File: src/rtl/gf2_digit_serial_mult_52bit.sv
// Digit-serial carry-less (GF(2)[x]) multiplier: DIGIT bits of b per cycle,
// accumulating a(x)*b(x) into a 2*WIDTH-1 bit product with a valid/ready handshake.
module gf2_digit_serial_mult_52bit #(
    parameter int WIDTH = 52,
    parameter int DIGIT = 4
) (
    input  logic               clk,
    input  logic               rst_n,
    input  logic               in_valid,
    output logic               in_ready,
    input  logic [WIDTH-1:0]   in_a,
    input  logic [WIDTH-1:0]   in_b,
    output logic               out_valid,
    input  logic               out_ready,
    output logic [2*WIDTH-2:0] out_data,
    output logic               busy
);

    localparam int NDIG = (WIDTH + DIGIT - 1) / DIGIT;
    localparam int PW   = NDIG * DIGIT;
    localparam int OW   = 2 * WIDTH - 1;
    localparam int CW   = (NDIG > 1) ? $clog2(NDIG) : 1;
    localparam logic [CW-1:0] LAST = CW'(NDIG - 1);

    typedef enum logic [1:0] {
        IDLE = 2'd0,
        BUSY = 2'd1,
        DONE = 2'd2
    } state_t;

    state_t          state_r;
    state_t          state_next_s;
    logic [CW-1:0]   cnt_r;
    logic [OW-1:0]   acc_r;
    logic [OW-1:0]   a_sh_r;
    logic [PW-1:0]   b_sh_r;
    logic [OW-1:0]   out_data_r;
    logic [OW-1:0]   prod_s;
    logic            load_s;
    logic            step_s;
    logic            last_s;
    logic            in_ready_s;

    // One digit slice: a is pre-shifted by cnt*DIGIT, b pre-shifted down so the current digit sits at [DIGIT-1:0].
    always_comb begin
        prod_s = '0;
        for (int j = 0; j < DIGIT; j++) begin
            prod_s = prod_s ^ ((a_sh_r << j) & {OW{b_sh_r[j]}});
        end
    end

    // Next-state and handshake decode.
    always_comb begin
        state_next_s = state_r;
        in_ready_s   = 1'b0;
        load_s       = 1'b0;
        step_s       = 1'b0;
        last_s       = (cnt_r == LAST);
        case (state_r)
            IDLE: begin
                in_ready_s = 1'b1;
                if (in_valid) begin
                    load_s       = 1'b1;
                    state_next_s = BUSY;
                end else begin
                    state_next_s = IDLE;
                end
            end
            BUSY: begin
                step_s = 1'b1;
                if (last_s) begin
                    state_next_s = DONE;
                end else begin
                    state_next_s = BUSY;
                end
            end
            DONE: begin
                in_ready_s = out_ready;
                if (out_ready && in_valid) begin
                    load_s       = 1'b1;
                    state_next_s = BUSY;
                end else if (out_ready) begin
                    state_next_s = IDLE;
                end else begin
                    state_next_s = DONE;
                end
            end
            default: begin
                state_next_s = IDLE;
            end
        endcase
    end

    // State register.
    always_ff @(posedge clk) begin
        if (!rst_n) begin
            state_r <= IDLE;
        end else begin
            state_r <= state_next_s;
        end
    end

    // Operand shifters, accumulator and product output register.
    always_ff @(posedge clk) begin
        if (!rst_n) begin
            cnt_r      <= '0;
            acc_r      <= '0;
            a_sh_r     <= '0;
            b_sh_r     <= '0;
            out_data_r <= '0;
        end else begin
            if (load_s) begin
                a_sh_r <= OW'(in_a);
                b_sh_r <= PW'(in_b);
                acc_r  <= '0;
                cnt_r  <= '0;
            end else if (step_s) begin
                acc_r  <= acc_r ^ prod_s;
                a_sh_r <= a_sh_r << DIGIT;
                b_sh_r <= b_sh_r >> DIGIT;
                cnt_r  <= cnt_r + CW'(1);
            end
            // Product is captured once, so it stays put until the next completion.
            if (step_s && last_s) begin
                out_data_r <= acc_r ^ prod_s;
            end
        end
    end

    assign in_ready  = in_ready_s;
    assign out_valid = (state_r == DONE);
    assign busy      = (state_r == BUSY);
    assign out_data  = out_data_r;

endmodule

File: config.mk
export PLATFORM = asap7
export DESIGN_NAME = gf2_digit_serial_mult_52bit
export DESIGN_NICKNAME = d
export VERILOG_FILES = /design/src/rtl/gf2_digit_serial_mult_52bit.sv
export SDC_FILE = /design/constraint.sdc
export NUM_CORES = 1
export LEC_CHECK = 0
export ABC_AREA = 1
export BUFFER_PORTS_ARGS = -buffer_cell BUFx3_ASAP7_75t_R
export CAP_MARGIN = 40
export CORE_UTILIZATION = 51
export CORNER = BC
export CTS_CLUSTER_DIAMETER = 25
export DETAILED_ROUTE_END_ITERATION = 7
export PLACE_DENSITY = 0.72
export SLEW_MARGIN = 20
export SYNTH_ARGS = -nofsm -noshare
export SYNTH_HDL_FRONTEND = slang
export SYNTH_SLANG_ARGS = --single-unit
File: constraint.sdc
# times in ps, capacitances in fF
create_clock -name clk -period 330 [get_ports clk]
set_clock_uncertainty 20 [all_clocks]
set_input_delay 33 -clock clk [delete_from_list [all_inputs] [get_ports clk]]
set_output_delay 33 -clock clk [all_outputs]
set_load 2 [all_outputs]
# Yosys cells after proc, flatten, opt, wreduce, memory -nomap -nowiden
# Cells that the tools add are included.
# totals
regBits,367
out_inout_bits,106
wordCells,39
# classes
n_mux,14
addsub,1
n_reduce_logical,5
bitwise_logic,9
eq_ne,3
# op_table
cell,n
103-bit AND,4
103-bit bitwise XOR,4
52-bit two-way mux,4
2-bit two-way mux,3
2-bit one-hot mux with 3 select lines,1
"4-bit by 1-bit adder with 4-bit output, second input constant",1
"4-bit == test, second input constant",1
1-bit two-way mux,4
1-bit one-hot mux with 2 select lines,2
"2-bit by 1-bit == test with 1-bit output, second input constant",1
"2-bit == test, second input constant",1
1-bit logical AND,2
2-bit zero test,1
2-bit nonzero test,1
2-bit OR reduction,1
1-bit NOT,1

# Logic depth before layout (Yosys ltp)
# Gate-level depths: netlist (run 1).
# logic_depth
word_depth,5
depth_mapped,8
depth_no_buf,6

# Worst setup path before layout (run 1)
# Ideal clock, no wire load.
# synth_path
path_kind,flip-flop to flip-flop
startpoint,register state_r[1]
endpoint,register a_sh_r[41]
stages_incl_launch_ff,7
path_slack_ps,118.7
arrival_ps,176.2
path_cell_list,DFFHQNx1 -> OA21x2 -> NAND2x2 -> BUFx3 -> BUFx2 -> AND3x1 -> OA21x2
# synth_via
elab_chain_cells,3
elab_cells_between_ends,7
cone_classes,eq/ne: 2; mux: 3; reduce/logical: 2
# synth_rtl
element,line,text
"start, declared",31,state_t state_r;
"start signal, assigned",99,state_r <= state_next_s;
2-bit == test (tied with other cells),59,case (state_r)
1-bit one-hot mux with 2 select lines / 1-bit two-way mux (equally long branches),59,
52-bit two-way mux / 2-bit nonzero test (equally long branches),-,
"end signal, assigned",113,a_sh_r <= OW'(in_a);
"end signal, assigned",119,a_sh_r <= a_sh_r << DIGIT;
"end, declared",35,logic [OW-1:0] a_sh_r;
# Parallel ways exist; a longest one is shown, timed or not.
# A chain may end at the register's enable or synchronous reset.

# Worst setup path after layout (run 1)
# layout_path
startpoint,register state_r[1]
endpoint,register b_sh_r[48]
# layout_via
elab_chain_cells,3
elab_cells_between_ends,7
cone_classes,eq/ne: 2; mux: 3; reduce/logical: 2
# layout_rtl
element,line,text
2-bit == test (tied with other cells),59,
1-bit one-hot mux with 2 select lines / 1-bit two-way mux (equally long branches),59,
52-bit two-way mux / 2-bit nonzero test (equally long branches),-,
"end signal, assigned",114,b_sh_r <= PW'(in_b);
"end signal, assigned",120,b_sh_r <= b_sh_r >> DIGIT;
"end, declared",36,logic [PW-1:0] b_sh_r;
# Parallel ways exist; a longest one is shown, timed or not.

==> impl_metrics.json, run 1 <==
{
  "ir_worst_vdd_mv": 5.243,
  "worstPathArrival_ps": 430,
  "diodes": 0,
  "seqCellArea_um2": 107.1,
  "synth.top_cells.by_count": "513 x NOR2x1, 367 x DFFHQNx1, 327 x XOR2x2",
  "grt_pass1_wl_um": 10450,
  "pwr_density_cell_nw_per_um2": 10490,
  "synthCells": 2532,
  "place_congestion": 0.5736,
  "yosysSeqAreaShare": 0.3231,
  "status": "finished with violations",
  "grt_pass1_vias": 21472,
  "io_pins": 214,
  "dpl-instance-area_um2": 343.3,
  "multiInputGateArea_um2": 194.6,
  "viasPerCell": 6.972,
  "avgSynthCellArea_um2": 0.1308,
  "yosys.area.top_type": "DFFHQNx1",
  "synth_top_area_frac": 0.3231,
  "post-route-min-period_ps": 384.9,
  "place_ws_ps": 64.19,
  "wl_m2_um": 2443,
  "nets": 3045,
  "clockRootBuffer": "BUFx8",
  "holdWs_ps": 7.729,
  "ys.flop_type": "DFFHQNx1",
  "m3_wirelength_um": 3263,
  "synthTopCellsByArea": "DFFHQNx1 32%, XOR2x2 16%, NOR2x1 14%, AOI21x1 7.3%, OA21x2 4.5%",
  "final_layout_size_suffix_gt1_frac": 0.3904,
  "design_area_um2": 379.3,
  "path_class": "register to register",
  "slew_headroom": -0.1265,
  "cts.sinks": 367,
  "cts_tree": "done",
  "drtIter0Drc": 547,
  "drt_wl_total_um": 6472,
  "clkLatencyLatePin_ps": 71,
  "clkTransAtPathRegs_ps": 18,
  "synth.net_count": 2640,
  "worst_slack_ps": -54.93,
  "endpoint_kind": "register",
  "async_reset_ff_frac": 0,
  "dr_wl_m4_um": 594,
  "vias": 22219,
  "avgRoutedWirePerCell_um": 2.031,
  "crit_required_ps": 375,
  "die_x_um": 27.48,
  "failed_checks": "slew limit, setup timing",
  "area_delta_synth_final_pct": 14.52,
  "hold_violations": 0,
  "drc": 0,
  "ys_warn_count": 1,
  "drv_cap": 0,
  "drv_slew": 45,
  "hold_path.class": "input port to register",
  "synth.distinct_cells": 23,
  "track_usage": 0.1019,
  "rows": 94,
  "antenna_left": 0,
  "dpl.hpwl_um": 4267,
  "htree_levels": 1,
  "period_share": 1.166,
  "synth_seq_cells": 367,
  "worst_pin_slew_ps": 360.5,
  "yosysMostFrequentCell": "NOR2x1",
  "grt_max_degree": 99,
  "numCtsBuffers": 21,
  "port_buffers": 213,
  "first_pass_iters": 4,
  "clock_path_buffers": 3,
  "critPathLaunchType": "register",
  "die-area_um2": 755.3,
  "initial_utilization": 0.5130,
  "fp.coreArea_um2": 645.5,
  "power_leakage_nw": 244.4,
  "n_fill_cell": 3101,
  "finalSetupViolCount": 8,
  "synth_area_um2": 331.2,
  "fmax_mhz": 2598,
  "crit_fanout": 98,
  "die_y_um": 27.48,
  "globalRouteOverflowTotal": 0,
  "rsz0062_at_grt": "false"
}
cell usage in the layout, fill, tap and decap left out, drive strengths merged, types with 6 or more instances in the layout:
master  count
BUF       653
NOR2      514
XOR2      406
DFFHQN    367
INV       223
AOI21     207
OA21      146
AO21      110
OAI21     103
AND3       99
AO32       96
AOI22       8
AND2        8
NAND2       6
where the power goes:
group	internal, mW	total (mW)	switching, mW
Clock	0.758	1.40	0.645
Combinational	0.359	0.744	0.385
Sequential	1.76	1.83	0.0698
state kept, by name (all words and copies together), names as in the netlist:
| register | flops |
|---|---|
| a_sh_r | 103 |
| out_data | 103 |
| acc_r | 103 |
| state_r | 2 |
| b_sh_r | 52 |
| cnt_r | 4 |
final timing paths:
kind,endpoint,slack [ps],depth (start not counted),startpoint
worst min register to register,cnt_r[3]$_SDFFE_PP0P_,21,1,cnt_r[3]$_SDFFE_PP0P_
worst min-delay path,b_sh_r[22]$_SDFFE_PN0P_,8,6,in_b[22]
worst max register to register,b_sh_r[48]$_SDFFE_PN0P_,-55,8,state_r[1]$_SDFF_PN0_
worst max-delay path,b_sh_r[48]$_SDFFE_PN0P_,-55,8,state_r[1]$_SDFF_PN0_
area by class of cell:
type	count	share of cell area
Timing Repair Buffer	624	0.1345
Multi-Input combinational cell	1705	0.5132
Clock inverter	8	0.003806
Sequential cell	367	0.2825
Clock buffer	29	0.02253
Inverter	218	0.02537
Tap cell	236	0.01815
critical path, stage by stage, from the launching register on:
cell and delay [ps]:
DFFHQNx1 52, OA21x2 28, NAND2x2 10, BUFx6f 24, AND2x2 77, AOI22x1 17
BUFx2 17, NOR2x1 6, BUFx2 17
timing repair:
action | CTS | global route
resized for setup | 0 | 0
hold buffers | 356 | 0
setup buffers | 0 | 0
hold endpoints to repair | 116 | 0
cell families after synthesis:
group                     Yosys count  share of synthesized area
AOI/OAI and AO/OA                 670                     0.2206
xor gates and xnor gates          406                     0.2001
buffers and inverters             460                    0.08924
DFF                               367                     0.3231
and+or+nand+nor                   629                     0.1669
per-stage QoR:
step / TNS [ps] / total power, mW / instances / util
6_report: -398.9 / 3.979 / 3187 / 0.5875
5_1_grt: 0 / 4.068 / 3187 / 0.5875
3_3_place_gp: 0 / 2.509 / 2794 / 0.5318
3_5_place_dp: 0 / 2.517 / 2794 / 0.5318
2_1_floorplan: 0 / 2.449 / 2532 / -
4_1_cts: 0 / 3.987 / 3187 / 0.5875
per-layer routing:
metal,GRT usage,vias up,part of all wire
M1,-,8821,-
M2,0.2370,12058,0.38
M3,0.2160,1167,0.50
M4,0.02156,173,0.092
M5,0.01923,0,0.026
M6,0,0,0
M7,0,-,0
Note: power is estimated with default switching activity, not from simulation.
==> run 2: changes to the inputs <==
--- a/config.mk
+++ b/config.mk
@@ -12,7 +12,7 @@
 export CORNER = BC
 export CTS_CLUSTER_DIAMETER = 25
 export DETAILED_ROUTE_END_ITERATION = 7
-export PLACE_DENSITY = 0.72
+export PLACE_DENSITY_LB_ADDON = 0.08
 export SLEW_MARGIN = 20
 export SYNTH_ARGS = -nofsm -noshare
 export SYNTH_HDL_FRONTEND = slang
==> run 2 against run 1 <==
Compared with the run above: the run now ends clean; non-clock buffer count down 26; count of clock-buffer cells in the layout rose by 7; setup slack gained 92 ps; hold slack worse by 2.3 ps; flip-flop and latch count stayed put; core utilization shrank 0.36 points; sequential power about the same; sequential share of layout area increased by 0.17 points; register-to-register slack improved by 92 ps; combinational power about the same; global-route usage is 0.35 points higher.
==> impl_metrics.json, run 2 (same netlist as run 1, synthesis figures left out) <==
{
  "status": "completed",
  "cts_tree": "done",
  "drc": 0,
  "io_pins": 214,
  "vias": 22186,
  "multiInputGateArea_um2": 194.6,
  "initial_utilization": 0.5130,
  "grt_pass1_wl_um": 10740,
  "fmax_mhz": 3411,
  "clockRootBuffer": "BUFx8",
  "final_common_cell": "NOR2x1",
  "drv_cap": 0,
  "drv_slew": 0,
  "hold_path.class": "input port to register",
  "cts_setup_buffers": 0,
  "path_class": "register to register",
  "total_power_mw": 3.947,
  "seqCellArea_um2": 107.1,
  "endpoint_kind": "register",
  "holdWs_ps": 5.387,
  "hold_violations": 0,
  "grt_pass1_vias": 21490,
  "power_leakage_nw": 242.6,
  "final_layout_size_suffix_gt1_frac": 0.3850,
  "pwr_density_cell_nw_per_um2": 10470,
  "period_share": 0.8885,
  "grt_max_degree": 99,
  "ir_worst_vdd_mv": 4.753,
  "die-area_um2": 755.3,
  "htree_levels": 1,
  "worst_pin_slew_ps": 169.0,
  "post_cts_resized": 0,
  "worstPathArrival_ps": 331,
  "globalRouteOverflowTotal": 0,
  "clock_path_buffers": 3,
  "n_fill_cell": 3367,
  "place_ws_ps": 64.30,
  "track_usage": 0.1055,
  "fin_tns_setup_ps": 0,
  "dpl.hpwl_um": 4344,
  "die_y_um": 27.48,
  "rows": 94,
  "die_x_um": 27.48,
  "crit_required_ps": 368,
  "crit_fanout": 39,
  "layout_common_cells": "513 x NOR2x1, 363 x DFFHQNx1, 338 x BUFx2",
  "rsz0062_at_grt": "false",
  "place_congestion": 0.5407,
  "slew_headroom": 0.4718,
  "worst_slack_ps": 36.81,
  "drtIter0Drc": 437,
  "cts.sinks": 367,
  "drt_wl_total_um": 6686,
  "area_delta_synth_final_pct": 13.82,
  "critPathLaunchType": "register",
  "finalSetupViolCount": 0,
  "clkTransAtPathRegs_ps": 14,
  "first_pass_iters": 4,
  "numCtsBuffers": 21,
  "viasPerCell": 7.019,
  "diodes": 0,
  "nets": 3019,
  "port_buffers": 213,
  "post-route-min-period_ps": 293.2,
  "avgRoutedWirePerCell_um": 2.115,
  "fp.coreArea_um2": 645.5,
  "antenna_left": 0,
  "clkLatencyLatePin_ps": 72
}
## run 2: cell count changes in the layout (fill, tap and decap cells not counted), sizes merged
cell,change
BUF,-19
INV,-4
CKINVDC,-3
## run 2: layout make-up
cell class              instances  share of cell area
multi-input cells            1705              0.5164
clock inverters                 1           0.0001934
well taps                     236             0.01826
inverters                     218             0.02553
flip-flops and latches        367              0.2842
clock buffers                  36             0.02383
repair buffers                598              0.1316
## run 2: worst paths after layout
check                              from                        end  slack (ps)  depth (start not counted)
setup / recovery  state_r[0]$_SDFF_PN0_     a_sh_r[0]$_SDFFE_PN0P_          37                          9
hold / removal                    rst_n  out_data[46]$_SDFFE_PN0P_           5                          5
setup reg to reg  state_r[0]$_SDFF_PN0_     a_sh_r[0]$_SDFFE_PN0P_          37                          9
hold reg to reg   cnt_r[3]$_SDFFE_PP0P_      cnt_r[3]$_SDFFE_PP0P_          23                          1
## run 2: repair_timing
item                                    in CTS  in global routing
endpoints found under the setup margin       0                  0
endpoints found under the hold margin      124                  2
hold buffers                               330                  2
## run 2: metal layers
metal	routed length, µm	global-route usage
M7	0	0
M4	502	0.02055
M6	0	0
M5	146	0.01529
M2	2827	0.2588
M3	3210	0.2170
## run 2: critical path, stage by stage (launching register included)
cell	delay [ps]
DFFHQNx1	45
INVx1	16
AND2x6	31
INVx5	22
BUFx3	39
AND2x2	40
AOI22x1	10
BUFx2	18
NOR2x1	6
BUFx2	15
## run 2: through the flow
step             util  instance area (µm²)  std cells
6_report       0.5839                376.9       3161
5_1_grt        0.5839                376.9       3161
4_1_cts        0.5832                376.5       3158
3_5_place_dp   0.5319                343.3       2791
3_3_place_gp   0.5314                343.0       2790
2_1_floorplan       -                331.2       2532
## run 2: report_power, final
part	switching [mW]	leakage [nW]	internal (mW)
registers	0.0678	60.5	1.76
logic	0.389	173	0.354
clock network	0.616	8.81	0.755
==> run 3: changes to the inputs <==
--- a/config.mk
+++ b/config.mk
@@ -8,7 +8,7 @@
 export ABC_AREA = 1
 export BUFFER_PORTS_ARGS = -buffer_cell BUFx3_ASAP7_75t_R
 export CAP_MARGIN = 40
-export CORE_UTILIZATION = 51
+export CORE_UTILIZATION = 60
 export CORNER = BC
 export CTS_CLUSTER_DIAMETER = 25
 export DETAILED_ROUTE_END_ITERATION = 7
==> run 3 against run 2 <==
Compared with the run above: the flow now finishes with violations (setup timing); critical path depth decreased by 1; combinational power about the same; via count increased by 0.11%; non-clock buffer count increased by 4; count of clock-buffer cells in the layout unchanged; critical path type unchanged.
==> impl_metrics.json, run 3 (same netlist as run 1, synthesis figures left out) <==
{
  "hold_violations": 0,
  "cp-startpoint": "state_r[1]$_SDFF_PN0_",
  "post-route-min-period_ps": 347.4,
  "crit_path_frequent_cell": "BUFx2",
  "hold_start": "in_a[51]",
  "io_pins": 214,
  "drtIter0Drc": 446,
  "clockRootBuffer": "BUFx8",
  "final_common_cell": "NOR2x1",
  "antenna_left": 0,
  "seqCellArea_um2": 107.1,
  "cts_setup_buffers": 0,
  "clkTransAtPathRegs_ps": 16,
  "globalRouteOverflowTotal": 0,
  "hold_depth": 5,
  "r2r_cells": 8,
  "drv_slew": 0,
  "first_pass_iters": 6,
  "avgRoutedWirePerCell_um": 2.064,
  "initial_utilization": 0.6086,
  "combPwrFrac": 0.187,
  "total_power_mw": 3.984,
  "internal-power_mw": 2.917,
  "crit_required_ps": 376,
  "pwr_density_cell_nw_per_um2": 10580,
  "finalSetupViolCount": 8,
  "port_buffers": 213,
  "status": "finished with violations",
  "track_usage": 0.1179,
  "final_layout_size_suffix_gt1_frac": 0.3858,
  "worst_slack_ps": -17.42,
  "nets": 3023,
  "numCtsBuffers": 21,
  "die_x_um": 25.49,
  "critPathLaunchType": "register",
  "cp_slowest_cell": "AND2x4",
  "slew_headroom": 0.01070,
  "drv_cap": 0,
  "path_buf_inv": 3,
  "clock_path_buffers": 3,
  "layout_common_cells": "513 x NOR2x1, 363 x DFFHQNx1, 336 x BUFx2",
  "drc": 0,
  "diodes": 0,
  "crit_fanout": 98,
  "fin_tns_setup_ps": -127.3,
  "placed_cells": 2727,
  "drt_wl_total_um": 6399,
  "grt_max_degree": 110,
  "cp_num_cells": 8,
  "viasPerCell": 7.162,
  "pwr-share-clk": 0.351,
  "dpl.hpwl_um": 4146,
  "failed_checks": "setup timing",
  "endpoint_kind": "register",
  "vias": 22210,
  "seqPwrFrac": 0.462,
  "fp.coreArea_um2": 544.2,
  "worst_pin_slew_ps": 316.6,
  "worstPathArrival_ps": 393,
  "hold_path.class": "input port to register",
  "die-area_um2": 649.9,
  "ir_worst_vdd_mv": 5.114,
  "die_y_um": 25.49,
  "cts.sinks": 367,
  "area_delta_synth_final_pct": 13.64,
  "stdcell_count": 3101,
  "switching_share": 0.2676,
  "fmax_mhz": 2878,
  "p_switching_mw": 1.066,
  "cp_slowest_stage_delay_ps": 59,
  "path_class": "register to register",
  "r2r-start": "state_r[1]$_SDFF_PN0_",
  "multiInputGateArea_um2": 194.7,
  "period_share": 1.053,
  "n_fill_cell": 2726,
  "rows": 86,
  "htree_levels": 1,
  "clkLatencyLatePin_ps": 72,
  "critPathTopFamily": "simple AND/OR/NAND/NOR gates",
  "power_leakage_nw": 244.4,
  "grt_pass1_wl_um": 10370,
  "grt_pass1_vias": 21242,
  "final_util": 0.6916,
  "holdWs_ps": 3.906,
  "place_congestion": 0.5589,
  "cp_cell_sequence": "OA21x2 > NAND2x2 > BUFx6f > AND2x4 > AOI22x1 > BUFx2 > NOR2x1 > BUFx2",
  "cts_tree": "done",
  "rsz0062_at_grt": "false"
}
## run 3: cell types whose count changed in the layout (fill, tap and decap cells not counted), sizes merged
cell / change
BUF: +4
INV: -1
CKINVDC: +1
## run 3: layout make-up
type                       count  area share
multi-input combinational   1705      0.5173
sequential                   367      0.2847
timing repair buffer         602      0.1334
inverter                     218     0.02569
clock buffer                  36     0.02472
tap                          172     0.01333
clock inverter                 1   0.0008523
## run 3: timing repair
| item | CTS | global route |
|---|---|---|
| hold buffers | 333 | 1 |
| hold endpoints to repair | 121 | 1 |
| endpoints found under the setup margin | 0 | 9 |
| resized for setup | 0 | 6 |
## run 3: layer usage
layer | global-route usage | wire length (µm)
M2 | 0.2919 | 2587
M5 | 0.01966 | 145
M4 | 0.02066 | 564
M7 | 0 | 0
M3 | 0.2402 | 3101
M6 | 0 | 0
## run 3: power by group through the flow
stage	registers (mW)	logic, mW	clock network (mW)
6_report	1.84	0.745	1.40
5_1_grt	1.84	0.772	1.45
4_1_cts	1.84	0.729	1.41
3_5_place_dp	1.89	0.629	0
3_3_place_gp	1.89	0.623	0
2_1_floorplan	1.87	0.576	0
## run 3: final timing paths
check                             to  slack [ps]
min reg2reg    cnt_r[3]$_SDFFE_PP0P_          22
max reg2reg  b_sh_r[48]$_SDFFE_PN0P_         -17
min          a_sh_r[51]$_SDFFE_PN0P_           4
max          b_sh_r[48]$_SDFFE_PN0P_         -17
## run 3: through the flow
step	cell area (µm²)	setup WS (ps)
2_1_floorplan	331.2	118.7
3_3_place_gp	341.2	44.29
3_5_place_dp	341.5	41.69
4_1_cts	375.4	2.386
5_1_grt	376.3	0.5718
6_report	376.3	-17.42
## run 3: worst register-to-register path: cells and delay by family (launching register included)
| family | cells | stage delay (ps) |
|---|---|---|
| simple gates | 3 | 171 |
| buf+inv | 3 | 58 |
| flops | 1 | 53 |
| compound gates | 2 | 42 |
